===== config.mk =====
export PLATFORM = ihp-sg13g2
export DESIGN_NAME = usb_bit_stuffer_param_flat
export DESIGN_NICKNAME = d
export VERILOG_FILES = /design/src/rtl/usb_bit_stuffer_param_pkg.sv /design/src/rtl/usb_bit_stuffer_param_if.sv /design/src/rtl/usb_bs_out_reg.sv /design/src/rtl/usb_bit_stuffer_param.sv /design/src/flat_wrapper.sv
export SDC_FILE = /design/constraint.sdc
export NUM_CORES = 1
export LEC_CHECK = 0
export ABC_AREA = 1
export BUFFER_PORTS_ARGS = -buffer_cell sg13g2_buf_2
export CORE_AREA = 22 22 89 92
export DETAILED_ROUTE_END_ITERATION = 10
export DIE_AREA = 0 0 111 114
export GPL_ROUTABILITY_DRIVEN = 0
export PLACE_DENSITY = 0.79
export SYNTH_ARGS = -nofsm -noshare
export SYNTH_HDL_FRONTEND = slang
export SYNTH_HIERARCHICAL = 1
export SYNTH_SLANG_ARGS = --single-unit

===== constraint.sdc =====
create_clock -name clock -period 2.09 [get_ports clock]
set_clock_uncertainty 0.2 [all_clocks]
set_input_delay 0.627 -clock clock [delete_from_list [all_inputs] [get_ports clock]]
set_output_delay 0.627 -clock clock [all_outputs]
set_load 0.1 [all_outputs]

===== src/rtl/usb_bit_stuffer_param_pkg.sv =====
// Shared types and constants for the USB transmit path.
package usb_tx_pkg;

  typedef enum logic [1:0] {
    BS_IDLE,
    BS_SKIP,
    BS_COUNT,
    BS_STUFF
  } bs_state_t;

  localparam int unsigned USB_RUN_LEN     = 6;
  localparam int unsigned USB_PID_BITS    = 8;
  localparam int unsigned USB_STUFF_CNT_W = 8;

  // Width of a counter that must hold values up to max(run_len, skip_bits).
  function automatic int unsigned bs_cnt_width(input int unsigned run_len,
                                               input int unsigned skip_bits);
    int unsigned m;
    m = (run_len > skip_bits) ? run_len : skip_bits;
    return $clog2(m + 1);
  endfunction

endpackage


===== src/rtl/usb_bit_stuffer_param_if.sv =====
// Bit-stream handshake bundle between the CRC appender, the stuffer and the NRZI encoder.
interface usb_bit_stuffer_param_if
  import usb_tx_pkg::*;
  ();

  logic                       in_valid;
  logic                       in_bit;
  logic                       in_last;
  logic                       in_ready;
  logic                       stuff_en;
  logic                       out_valid;
  logic                       out_bit;
  logic                       out_last;
  logic                       out_stuffed;
  logic                       out_ready;
  logic [USB_STUFF_CNT_W-1:0] stuff_cnt;
  logic                       busy;

  // Driving side: upstream source plus downstream sink.
  modport master (
    output in_valid, in_bit, in_last, stuff_en, out_ready,
    input  in_ready, out_valid, out_bit, out_last, out_stuffed, stuff_cnt, busy
  );

  // Stuffer side.
  modport slave (
    input  in_valid, in_bit, in_last, stuff_en, out_ready,
    output in_ready, out_valid, out_bit, out_last, out_stuffed, stuff_cnt, busy
  );

endinterface


===== src/rtl/usb_bs_out_reg.sv =====
// Single-entry output register: captures a word on load, holds it until the
// downstream accepts, and reports whether a new word can be taken this cycle.
module usb_bs_out_reg #(
  parameter int unsigned W = 3
) (
  input  logic         clock,
  input  logic         reset_n,
  input  logic         load,
  input  logic [W-1:0] d,
  input  logic         ready,
  output logic         valid,
  output logic [W-1:0] q,
  output logic         can_load
);

  assign can_load = ~valid | ready;

  // Capture on load, otherwise drop valid once the current word is taken.
  always_ff @(posedge clock or negedge reset_n) begin
    if (!reset_n) begin
      valid <= 1'b0;
      q     <= '0;
    end else if (load) begin
      valid <= 1'b1;
      q     <= d;
    end else if (ready) begin
      valid <= 1'b0;
    end
  end

endmodule


===== src/rtl/usb_bit_stuffer_param.sv =====
// NRZ bit stuffer: after RUN_LEN consecutive MATCH_VAL bits, insert one
// STUFF_VAL bit. The first SKIP_BITS bits of a packet (the PID) pass untouched.
//
//   state    | meaning
//   ---------+-------------------------------------------------------------
//   BS_IDLE  | waiting for the first bit of a packet
//   BS_SKIP  | passing leading bits through, counting them in bit_cnt
//   BS_COUNT | passing bits through, tracking the MATCH_VAL run in run_cnt
//   BS_STUFF | input stalled, emitting one stuff bit
module usb_bit_stuffer_param
  import usb_tx_pkg::*;
#(
  parameter int unsigned RUN_LEN   = USB_RUN_LEN,
  parameter int unsigned SKIP_BITS = USB_PID_BITS,
  parameter logic        MATCH_VAL = 1'b1,
  parameter logic        STUFF_VAL = 1'b0
) (
  input  logic                   clock,
  input  logic                   reset_n,
  usb_bit_stuffer_param_if.slave bus
);

  localparam int unsigned CW      = bs_cnt_width(RUN_LEN, SKIP_BITS);
  localparam logic [CW-1:0] RUN_TC  = CW'(RUN_LEN);
  localparam logic [CW-1:0] SKIP_TC = CW'(SKIP_BITS);

  bs_state_t                  state;
  logic [CW-1:0]              run_cnt;
  logic [CW-1:0]              bit_cnt;
  logic                       pkt_stuff;
  logic                       pend_last;
  logic [USB_STUFF_CNT_W-1:0] stuff_cnt;

  logic          in_ready;
  logic          in_fire;
  logic          is_first;
  logic          counting;
  logic          match_run;
  logic [CW-1:0] run_next;
  logic [CW-1:0] bit_next;
  logic          trig;
  logic          load;
  logic [2:0]    load_d;
  logic          can_load;
  logic          out_valid;
  logic [2:0]    out_q;

  // Decode the accepted bit: run tracking, stuff trigger and output-register load word.
  always_comb begin
    in_ready  = can_load & (state != BS_STUFF);
    in_fire   = bus.in_valid & in_ready;
    is_first  = (state == BS_IDLE);
    // With no skip window the first bit of a packet is already a counted bit.
    counting  = (state == BS_COUNT) | (is_first & (SKIP_BITS == 0));
    match_run = (bus.in_bit == MATCH_VAL) & (is_first ? bus.stuff_en : pkt_stuff);
    run_next  = match_run ? ((is_first ? '0 : run_cnt) + 1'b1) : '0;
    bit_next  = (is_first ? '0 : bit_cnt) + 1'b1;
    trig      = in_fire & counting & (run_next == RUN_TC);
    if (state == BS_STUFF) begin
      load   = can_load;
      load_d = {STUFF_VAL, pend_last, 1'b1};
    end else begin
      load   = in_fire;
      // A bit that triggers a stuff hands its last flag over to the stuff bit.
      load_d = {bus.in_bit, bus.in_last & ~trig, 1'b0};
    end
  end

  // Packet sequencing and per-packet counters.
  always_ff @(posedge clock or negedge reset_n) begin
    if (!reset_n) begin
      state     <= BS_IDLE;
      run_cnt   <= '0;
      bit_cnt   <= '0;
      pkt_stuff <= 1'b0;
      pend_last <= 1'b0;
      stuff_cnt <= '0;
    end else begin
      case (state)
        BS_IDLE, BS_SKIP, BS_COUNT: begin
          if (in_fire) begin
            if (is_first) begin
              pkt_stuff <= bus.stuff_en;
              stuff_cnt <= '0;
              run_cnt   <= '0;
              bit_cnt   <= '0;
            end
            if (counting) begin
              if (trig) begin
                run_cnt   <= '0;
                pend_last <= bus.in_last;
                state     <= BS_STUFF;
              end else begin
                run_cnt <= run_next;
                state   <= bus.in_last ? BS_IDLE : BS_COUNT;
              end
            end else begin
              bit_cnt <= bit_next;
              if (bus.in_last)
                state <= BS_IDLE;
              else if (bit_next == SKIP_TC)
                state <= BS_COUNT;
              else
                state <= BS_SKIP;
            end
          end
        end
        BS_STUFF: begin
          if (can_load) begin
            if (stuff_cnt != '1)
              stuff_cnt <= stuff_cnt + 1'b1;
            state <= pend_last ? BS_IDLE : BS_COUNT;
          end
        end
        default: state <= BS_IDLE;
      endcase
    end
  end

  usb_bs_out_reg #(.W(3)) u_out_reg (
    .clock    (clock),
    .reset_n  (reset_n),
    .load     (load),
    .d        (load_d),
    .ready    (bus.out_ready),
    .valid    (out_valid),
    .q        (out_q),
    .can_load (can_load)
  );

  assign bus.in_ready    = in_ready;
  assign bus.out_valid   = out_valid;
  assign bus.out_bit     = out_q[2];
  assign bus.out_last    = out_q[1];
  assign bus.out_stuffed = out_q[0];
  assign bus.stuff_cnt   = stuff_cnt;
  assign bus.busy        = (state != BS_IDLE) | out_valid;

endmodule


===== src/flat_wrapper.sv =====
// flat-port wrapper written by rule: the top's interface ports become plain ports
module usb_bit_stuffer_param_flat import usb_tx_pkg::*;
#(
  parameter int unsigned RUN_LEN   = USB_RUN_LEN,
  parameter int unsigned SKIP_BITS = USB_PID_BITS,
  parameter logic        MATCH_VAL = 1'b1,
  parameter logic        STUFF_VAL = 1'b0
)
  (clock, reset_n, bus_in_valid, bus_in_bit, bus_in_last, bus_stuff_en, bus_out_ready, bus_in_ready, bus_out_valid, bus_out_bit, bus_out_last, bus_out_stuffed, bus_stuff_cnt, bus_busy);
  usb_bit_stuffer_param_if bus_i ();
  input  logic clock;
  input  logic reset_n;
  input wire logic [$bits(bus_i.in_valid)-1:0] bus_in_valid;
  input wire logic [$bits(bus_i.in_bit)-1:0] bus_in_bit;
  input wire logic [$bits(bus_i.in_last)-1:0] bus_in_last;
  input wire logic [$bits(bus_i.stuff_en)-1:0] bus_stuff_en;
  input wire logic [$bits(bus_i.out_ready)-1:0] bus_out_ready;
  output wire logic [$bits(bus_i.in_ready)-1:0] bus_in_ready;
  output wire logic [$bits(bus_i.out_valid)-1:0] bus_out_valid;
  output wire logic [$bits(bus_i.out_bit)-1:0] bus_out_bit;
  output wire logic [$bits(bus_i.out_last)-1:0] bus_out_last;
  output wire logic [$bits(bus_i.out_stuffed)-1:0] bus_out_stuffed;
  output wire logic [$bits(bus_i.stuff_cnt)-1:0] bus_stuff_cnt;
  output wire logic [$bits(bus_i.busy)-1:0] bus_busy;
  assign bus_i.in_valid = bus_in_valid;
  assign bus_i.in_bit = bus_in_bit;
  assign bus_i.in_last = bus_in_last;
  assign bus_i.stuff_en = bus_stuff_en;
  assign bus_i.out_ready = bus_out_ready;
  assign bus_in_ready = bus_i.in_ready;
  assign bus_out_valid = bus_i.out_valid;
  assign bus_out_bit = bus_i.out_bit;
  assign bus_out_last = bus_i.out_last;
  assign bus_out_stuffed = bus_i.out_stuffed;
  assign bus_stuff_cnt = bus_i.stuff_cnt;
  assign bus_busy = bus_i.busy;
  usb_bit_stuffer_param #(.RUN_LEN(RUN_LEN), .SKIP_BITS(SKIP_BITS), .MATCH_VAL(MATCH_VAL), .STUFF_VAL(STUFF_VAL)) u_core (.clock(clock), .reset_n(reset_n), .bus(bus_i));
endmodule

==> impl_results.md, run 1 <==
* Hold Path Stages at 2
* Number of gates resized after CTS at 0
* Leak at 126 nW
* Die extent in x at 111 um
* Initial antenna violation count at 0
* Mapped Nets at 183
* Total vias in the final route at 1165
* Most frequent cells in the layout: nand2_1, buf_2, dfrbpq_1, inv_1, nor2_1
* Max Cap Viol at 0
* Achievable Freq at 528 MHz
* CP startpoint kind: input port
* Routed Antenna Nets at 0
* CP Max Fanout at 4
* Port Buffers at 20
* Pwr Total at 1.04 mW
* Commonest non-fill, non-tap cell in the layout: nand2_1
* Worst-Skew Late Latency at 0.20 ns
* Grt Metal3 use at 0.0732
* Min Clock Period, post-route at 1.89 ns
* Clock-pin slew on the worst setup and hold paths at 0.07 ns
* Largest net degree at the start of global routing at 9
* Fin crit share at 0.906
* Synth cell types at 24
* GRT Util Overall at 0.0501
* # Taps at 0
* GRT overflow at 0
* CTS sink cnt at 24
* Layout area overhead at 10.9%
* Post-layout util at 0.594
* Worst r2r dst: u_core/bus.stuff_cnt[2]$_DFFE_PN0P_
* Synthesized area per cell at 13.8 um2
* Setup CP Type: input port to output port
* R2R cell count at 9
* # diodes at 0
* Synthesized cell area at 0.00243 mm2
* Clock Tree Buf Depth at 2
* Metal2 GRT Util at 0.137
* Final setup margin at 0.196 ns
* DR WL/cell at 20.1 um
* Required time worst endpoint at 1.26 ns
* Post-CTS Hold Buffers at 0
* H-tree Lvls at 2
* DRC viols at 0
* Final Net Count at 216
* WP data arrival at 1.07 ns
* Slew headroom at 0.907
* Chip Height at 114 um
* Hpwl dp at 3340 um
* Fin. Hold Viols at 0
* First-pass GRT wire length at 7010 um
* Crit end category: output port
* Vias per cell at 5.63
* Gr busiest metal: Metal2
* Power density over cell area at 386 mW/mm2
* Final setup fails at 0
* Die area at 0.0127 mm2
* Worst Max-Slew Pin Slew at 0.233 ns
* Worst Hold Class: flip-flop to flip-flop
* Grt Metal4 use at 0
* Final Max Slew Viols at 0
* Num CTS Buffers at 5
* Vias in the first global route at 1217
* Cells after Synth at 176
* Post-CTS Setup Bufs at 0
* Cell row count at 18
* Top Ports at 21
* Max-fanout violation count at 0
* Critical R2R Launch: u_core/state[0]$_DFFE_PN0P_
* Hold slack at 0.0978 ns
* Status: completed
* Worst R2R Setup Slack at 0.39 ns
* DR iter-0 viols at 36
* Min-delay src: u_core/u_out_reg/q[0]$_DFFE_PN0P_
* Core area at 0.00454 mm2
* Setup tns final at 0 ns
* CTS Root Cell: buf_2
* TritonRoute pass-1 iters at 4
* CTS tree: done
* Pre-CTS WS at 0.169 ns
* Seq/Total Area, Yosys at 0.483
* Final WL at 4170 um
* Ratio of cells with drive above 1 in the final layout at 0.213
* Max IR drop VDD at 1.95 mV
* YS warnings at 5
* Worst Hold End: u_core/u_out_reg/q[0]$_DFFE_PN0P_
* Initial Util at 0.536
* Register bit total from synthesis at 24
* RSZ-0062 raised after global routing: false
-- flip-flops by register name (all words and copies together) (netlist names) --
register / cells
u_core/bus.stuff_cnt: 8
u_core/bit_cnt: 4
u_core/run_cnt: 4
u_core/u_out_reg/q: 3
u_core/state: 2
u_core/pend_last: 1
u_core/pkt_stuff: 1
u_core/u_out_reg/valid: 1
-- layout make-up --
cell class,count,area [um2]
multi-input combinational,126,1090
inverter,23,138
sequential,24,1180
fill,252,1840
clock buffer,5,45.4
timing repair buffer,29,247
-- critical path, cell delays in order --
cell	delay (ns)
buf_2	0.06
inv_4	0.02
nand2_2	0.04
nor2b_2	0.10
buf_2	0.21
-- metrics by stage --
step                cell area, um2  cells
floorplan                     2440    176
global placement              2650    202
detailed placement            2650    202
CTS                           2700    207
global route                  2700    207
finish                        2700    207
-- Yosys cell counts, drive strengths merged --
library cell | n | area (um2)
nand2 | 55 | 439
o21ai | 8 | 72.6
dfrbpq | 24 | 1180
inv | 23 | 138
a21o | 1 | 12.7
nand3b | 1 | 12.7
nor4 | 1 | 10.9
nor2 | 18 | 134
xnor2 | 1 | 14.5
nand2b | 2 | 18.1
a21oi | 7 | 63.5
nand3 | 14 | 127
nor3 | 10 | 105
nand4 | 1 | 10.9
buf | 3 | 30.8
nor2b | 7 | 67.1
-- how the worst max path moves through the flow --
stage	from	to	cells past startpoint
global placement	bus_out_ready	bus_in_ready	5
floorplan	bus_out_ready	bus_in_ready	3
CTS	bus_out_ready	bus_in_ready	5
finish	bus_out_ready	bus_in_ready	5
detailed placement	bus_out_ready	u_core/bus.stuff_cnt[2]$_DFFE_PN0P_	10
global route	bus_out_ready	bus_in_ready	5
-- report_power, final --
part	internal, mW	switching [mW]
clock network	0.0480	0.0915
logic	0.0502	0.144
registers	0.685	0.0226
total	0.783	0.258
-- cells by family after synthesis --
logic type,share of synthesized area
and+or+nand+nor,0.380
DFF,0.483
buffers and inverters,0.0694
xor gates and xnor gates,0.00597
AOI/OAI and AO/OA,0.0611
-- per-layer routing --
metal / wire length, um / up-vias
Metal1: - / 636
Metal2: 2340 / 506
Metal3: 1750 / 23
Metal4: 80 / 0
Metal5: 0 / -
Note: power is estimated with default switching activity, not from simulation.
==> inputs of run 2 (changes only) <==
- clock period: 2.09 -> 2.1 ns (I/O delays scaled with it)
==> impl_results.md, run 2 (synthesis results as in run 1) <==
* Status: completed
* Worst path top cell family by delay: buffers and inverters
* Num CTS Buffers at 5
* CTS Root Cell: buf_2
* CP Cell Sequence: buf_2, inv_4, nand2_2, nor2b_2, buf_2
* Die area at 0.0127 mm2
* Ratio of cells with drive above 1 in the final layout at 0.213
* Post-layout util at 0.594
* Max Cap Viol at 0
* CP startpoint kind: input port
* Cell at the slowest stage of the critical path: buf_2
* WP data arrival at 1.07 ns
* Final WL at 4140 um
* Top reg by flops: u_core/bus.stuff_cnt
* Max IR drop VDD at 3.45 mV
* CP Max Fanout at 4
* Hpwl dp at 3290 um
* Vias per cell at 5.56
* Number of gates resized after CTS at 0
* Largest register FFs at 8
* Top Ports at 21
* Crit end category: output port
* Commonest non-fill, non-tap cell in the layout: nand2_1
* Final Cell Area at 0.00270 mm2
* Slew headroom at 0.909
* Power density over cell area at 384 mW/mm2
* Chip Height at 114 um
* Hold slack at 0.0973 ns
* Core area at 0.00454 mm2
* Final Net Count at 216
* Initial antenna violation count at 0
* Final setup fails at 0
* Final Max Slew Viols at 0
* H-tree Lvls at 2
* Crit path largest cell delay at 0.21 ns
* Routed Antenna Nets at 0
* Largest net degree at the start of global routing at 9
* GRT Util Overall at 0.0481
* Required time worst endpoint at 1.27 ns
* GRT overflow at 0
* Worst Hold Class: flip-flop to flip-flop
* Buf/Inv on CP at 3
* Placed Area at 0.00265 mm2
* Die extent in x at 111 um
* Final setup margin at 0.198 ns
* Vias in the first global route at 1155
* Pwr Total at 1.04 mW
* TritonRoute pass-1 iters at 4
* # diodes at 0
* Clock Tree Buf Depth at 2
* DRC viols at 0
* Initial Util at 0.536
* CTS tree: done
* Final cell count without fillers at 207
* Regs by FF count: u_core/bus.stuff_cnt x8, u_core/bit_cnt x4, u_core/run_cnt x4
* Max-fanout violation count at 0
* Clock-pin slew on the worst setup and hold paths at 0.07 ns
* First-pass GRT wire length at 6700 um
* Most frequent CP cell: buf_2
* # Taps at 0
* Worst Max-Slew Pin Slew at 0.228 ns
* Fin crit share at 0.906
* Layout area overhead at 10.9%
* Leak at 126 nW
* DR WL/cell at 20.0 um
* Total vias in the final route at 1151
* Post-CTS Setup Bufs at 0
* CTS sink cnt at 24
* DP Cell Count at 202
* Cell row count at 18
* Pre-CTS WS at 0.191 ns
* Worst-Skew Late Latency at 0.20 ns
* Most frequent cells in the layout: nand2_1, buf_2, dfrbpq_1, inv_1, nor2_1
* Port Buffers at 20
* Fin. Hold Viols at 0
* DR iter-0 viols at 50
* Min Clock Period, post-route at 1.90 ns
* RSZ-0062 raised after global routing: false
* Achievable Freq at 526 MHz
* Setup tns final at 0 ns
* Post-CTS Hold Buffers at 0
* Setup CP Type: input port to output port
run 2: power by group:
| group | internal [mW] | total (mW) | switching [mW] |
|---|---|---|---|
| clock network | 0.0477 | 0.139 | 0.0911 |
| logic | 0.0500 | 0.192 | 0.142 |
| registers | 0.682 | 0.705 | 0.0233 |
| total | 0.780 | 1.04 | 0.257 |
run 2: worst register-to-register path: stages, from the launching register on:
cell      delay (ns)
dfrbpq_1        0.26
nand2_2         0.09
buf_1           0.19
nand3_1         0.17
buf_1           0.14
inv_1           0.05
nand2_1         0.20
nand2_2         0.17
nand2_1         0.07
nand2_1         0.05
run 2: final timing paths:
path | start | end | slack [ns] | cells past startpoint
setup / recovery | bus_out_ready | bus_in_ready | 0.20 | 5
hold / removal | u_core/u_out_reg/q[0]$_DFFE_PN0P_ | u_core/u_out_reg/q[0]$_DFFE_PN0P_ | 0.1 | 2
setup reg to reg | u_core/state[0]$_DFFE_PN0P_ | u_core/bus.stuff_cnt[2]$_DFFE_PN0P_ | 0.40 | 9
hold reg to reg | u_core/u_out_reg/q[0]$_DFFE_PN0P_ | u_core/u_out_reg/q[0]$_DFFE_PN0P_ | 0.1 | 2
max in group asynchronous | reset_n | u_core/bus.stuff_cnt[1]$_DFFE_PN0P_ | 1.01 | 2
min in group asynchronous | reset_n | u_core/state[0]$_DFFE_PN0P_ | 0.40 | 1
run 2: layout make-up:
type / count / area [um2]
clock buffers: 5 / 45.4
fillers: 246 / 1840
inverters: 23 / 138
multi-input cells: 126 / 1090
flip-flops and latches: 24 / 1180
repair buffers: 29 / 247
run 2: metal layers:
| metal | global-route usage | vias up | wire (um) |
|---|---|---|---|
| Metal3 | 0.0677 | 22 | 1740 |
| Metal5 | 0 | - | 0 |
| Metal4 | 0 | 0 | 102 |
| Metal2 | 0.134 | 492 | 2300 |
| Metal1 | - | 637 | - |
==> inputs of run 3 (changes only) <==
- CORE_AREA: 22 22 89 92 -> 20 20 87 90
- DIE_AREA: 0 0 111 114 -> 0 0 107 110
- clock period: 2.1 -> 1.9 ns (I/O delays scaled with it)
==> impl_results.md, run 3 (synthesis results as in run 1) <==
* Status: completed
* Total vias in the final route at 1160
* Min Clock Period, post-route at 1.78 ns
* Final Cell Area at 0.00271 mm2
* WP data arrival at 1.01 ns
* Max-fanout violation count at 0
* Fin. Hold Viols at 0
* GRT overflow at 0
* Routed Antenna Nets at 0
* Port Buffers at 20
* CTS tree: done
* Die area at 0.0118 mm2
* Routed wl Metal4 at 57 um
* Chip Height at 110 um
* Setup tns final at 0 ns
* Die extent in x at 107 um
* Initial antenna violation count at 0
* RSZ-0062 raised after global routing: false
* Post-CTS Hold Buffers at 0
* Hold Path Stages at 2
* First-pass GRT wire length at 6930 um
* CP Cell Sequence: buf_2, inv_4, nand2_2, nor2b_2, buf_2
* Worst Max-Slew Pin Slew at 0.246 ns
* Commonest non-fill, non-tap cell in the layout: nand2_1
* R2R cell count at 9
* Num CTS Buffers at 5
* Crit path largest cell delay at 0.21 ns
* Max IR drop VDD at 3.55 mV
* Layout area overhead at 11.5%
* CTS sink cnt at 24
* Critical R2R Launch: u_core/bus.stuff_cnt[0]$_DFFE_PN0P_
* TritonRoute pass-1 iters at 4
* Final WL at 4100 um
* DR iter-0 viols at 96
* Max Cap Viol at 0
* Worst Hold Class: flip-flop to flip-flop
* H-tree Lvls at 2
* Fin crit share at 0.937
* Required time worst endpoint at 1.13 ns
* Initial Util at 0.567
* Post-layout util at 0.633
* Clock Tree Buf Depth at 2
* DR WL/cell at 19.6 um
* Placed Area at 0.00267 mm2
* Final setup fails at 0
* Largest register FFs at 8
* Core area at 0.00429 mm2
* # diodes at 0
* WL Metal2 at 2340 um
* Post-CTS Setup Bufs at 0
* Setup CP Type: input port to output port
* Clock-pin slew on the worst setup and hold paths at 0.07 ns
* Power density over cell area at 423 mW/mm2
* Worst-Skew Late Latency at 0.20 ns
* Achievable Freq at 562 MHz
* CP startpoint kind: input port
* Top reg by flops: u_core/bus.stuff_cnt
* Leak at 111 nW
* Regs by FF count: u_core/bus.stuff_cnt x8, u_core/bit_cnt x4, u_core/run_cnt x4
* Most frequent CP cell: buf_2
* Largest net degree at the start of global routing at 9
* Hpwl dp at 3300 um
* Cell row count at 17
* Final Net Count at 218
* Most frequent cells in the layout: nand2_1, buf_2, dfrbpq_1, inv_1, nor2_1
* DP Cell Count at 204
* Hold slack at 0.0985 ns
* Cell at the slowest stage of the critical path: buf_2
* # Taps at 0
* Final cell count without fillers at 209
* Top Ports at 21
* Slew headroom at 0.902
* GRT Util Overall at 0.0526
* Number of gates resized after CTS at 0
* Ratio of cells with drive above 1 in the final layout at 0.211
* DRC viols at 0
* CTS Root Cell: buf_2
* Final Max Slew Viols at 0
* Vias in the first global route at 1217
* Critical path origin: bus_out_ready
* CP Max Fanout at 4
* Min-delay src: u_core/u_out_reg/q[2]$_DFFE_PN0P_
* Crit end category: output port
* Vias per cell at 5.55
* Metal3 WL post-DR at 1700 um
-- run 3: cell types whose count changed in the layout (fill, tap and decap cells not counted), sizes merged --
cell  previous run  this run
buf             34        36
-- run 3: layer usage --
metal	GRT usage	share of wire	vias to the layer above
Metal5	0	0	-
Metal2	0.131	0.57	498
Metal1	-	-	646
Metal3	0.0841	0.41	16
Metal4	0	0.014	0
-- run 3: through the flow --
stage	total power, mW	worst slack (ns)
floorplan	0.949	0.110
global route	1.20	0.0976
detailed placement	1.01	0.115
CTS	1.15	0.114
finish	1.15	0.120
global placement	1.00	0.117
-- run 3: report_power, final --
part           internal [mW]  switching [mW]
clock network         0.0527          0.0996
logic                 0.0562           0.158
registers              0.754          0.0262
total                  0.863           0.284
-- run 3: final timing paths --
path,to,slack [ns]
min,u_core/u_out_reg/q[2]$_DFFE_PN0P_,0.1
min reg2reg,u_core/u_out_reg/q[2]$_DFFE_PN0P_,0.1
max in group asynchronous,u_core/bus.stuff_cnt[3]$_DFFE_PN0P_,0.82
min in group asynchronous,u_core/u_out_reg/q[1]$_DFFE_PN0P_,0.37
max,bus_in_ready,0.12
max reg2reg,u_core/bus.stuff_cnt[0]$_DFFE_PN0P_,0.37
-- run 3: worst max-delay path, delay by kind of cell --
| kind | cells | cell delay [ns] |
|---|---|---|
| and+or+nand+nor | 2 | 0.14 |
| buffers and inverters | 3 | 0.29 |
-- run 3: layout make-up --
type / instances / area [um2]
multi-input cells: 126 / 1090
flip-flops and latches: 24 / 1180
fillers: 229 / 1570
repair buffers: 31 / 261
clock buffers: 5 / 45.4
inverters: 23 / 138
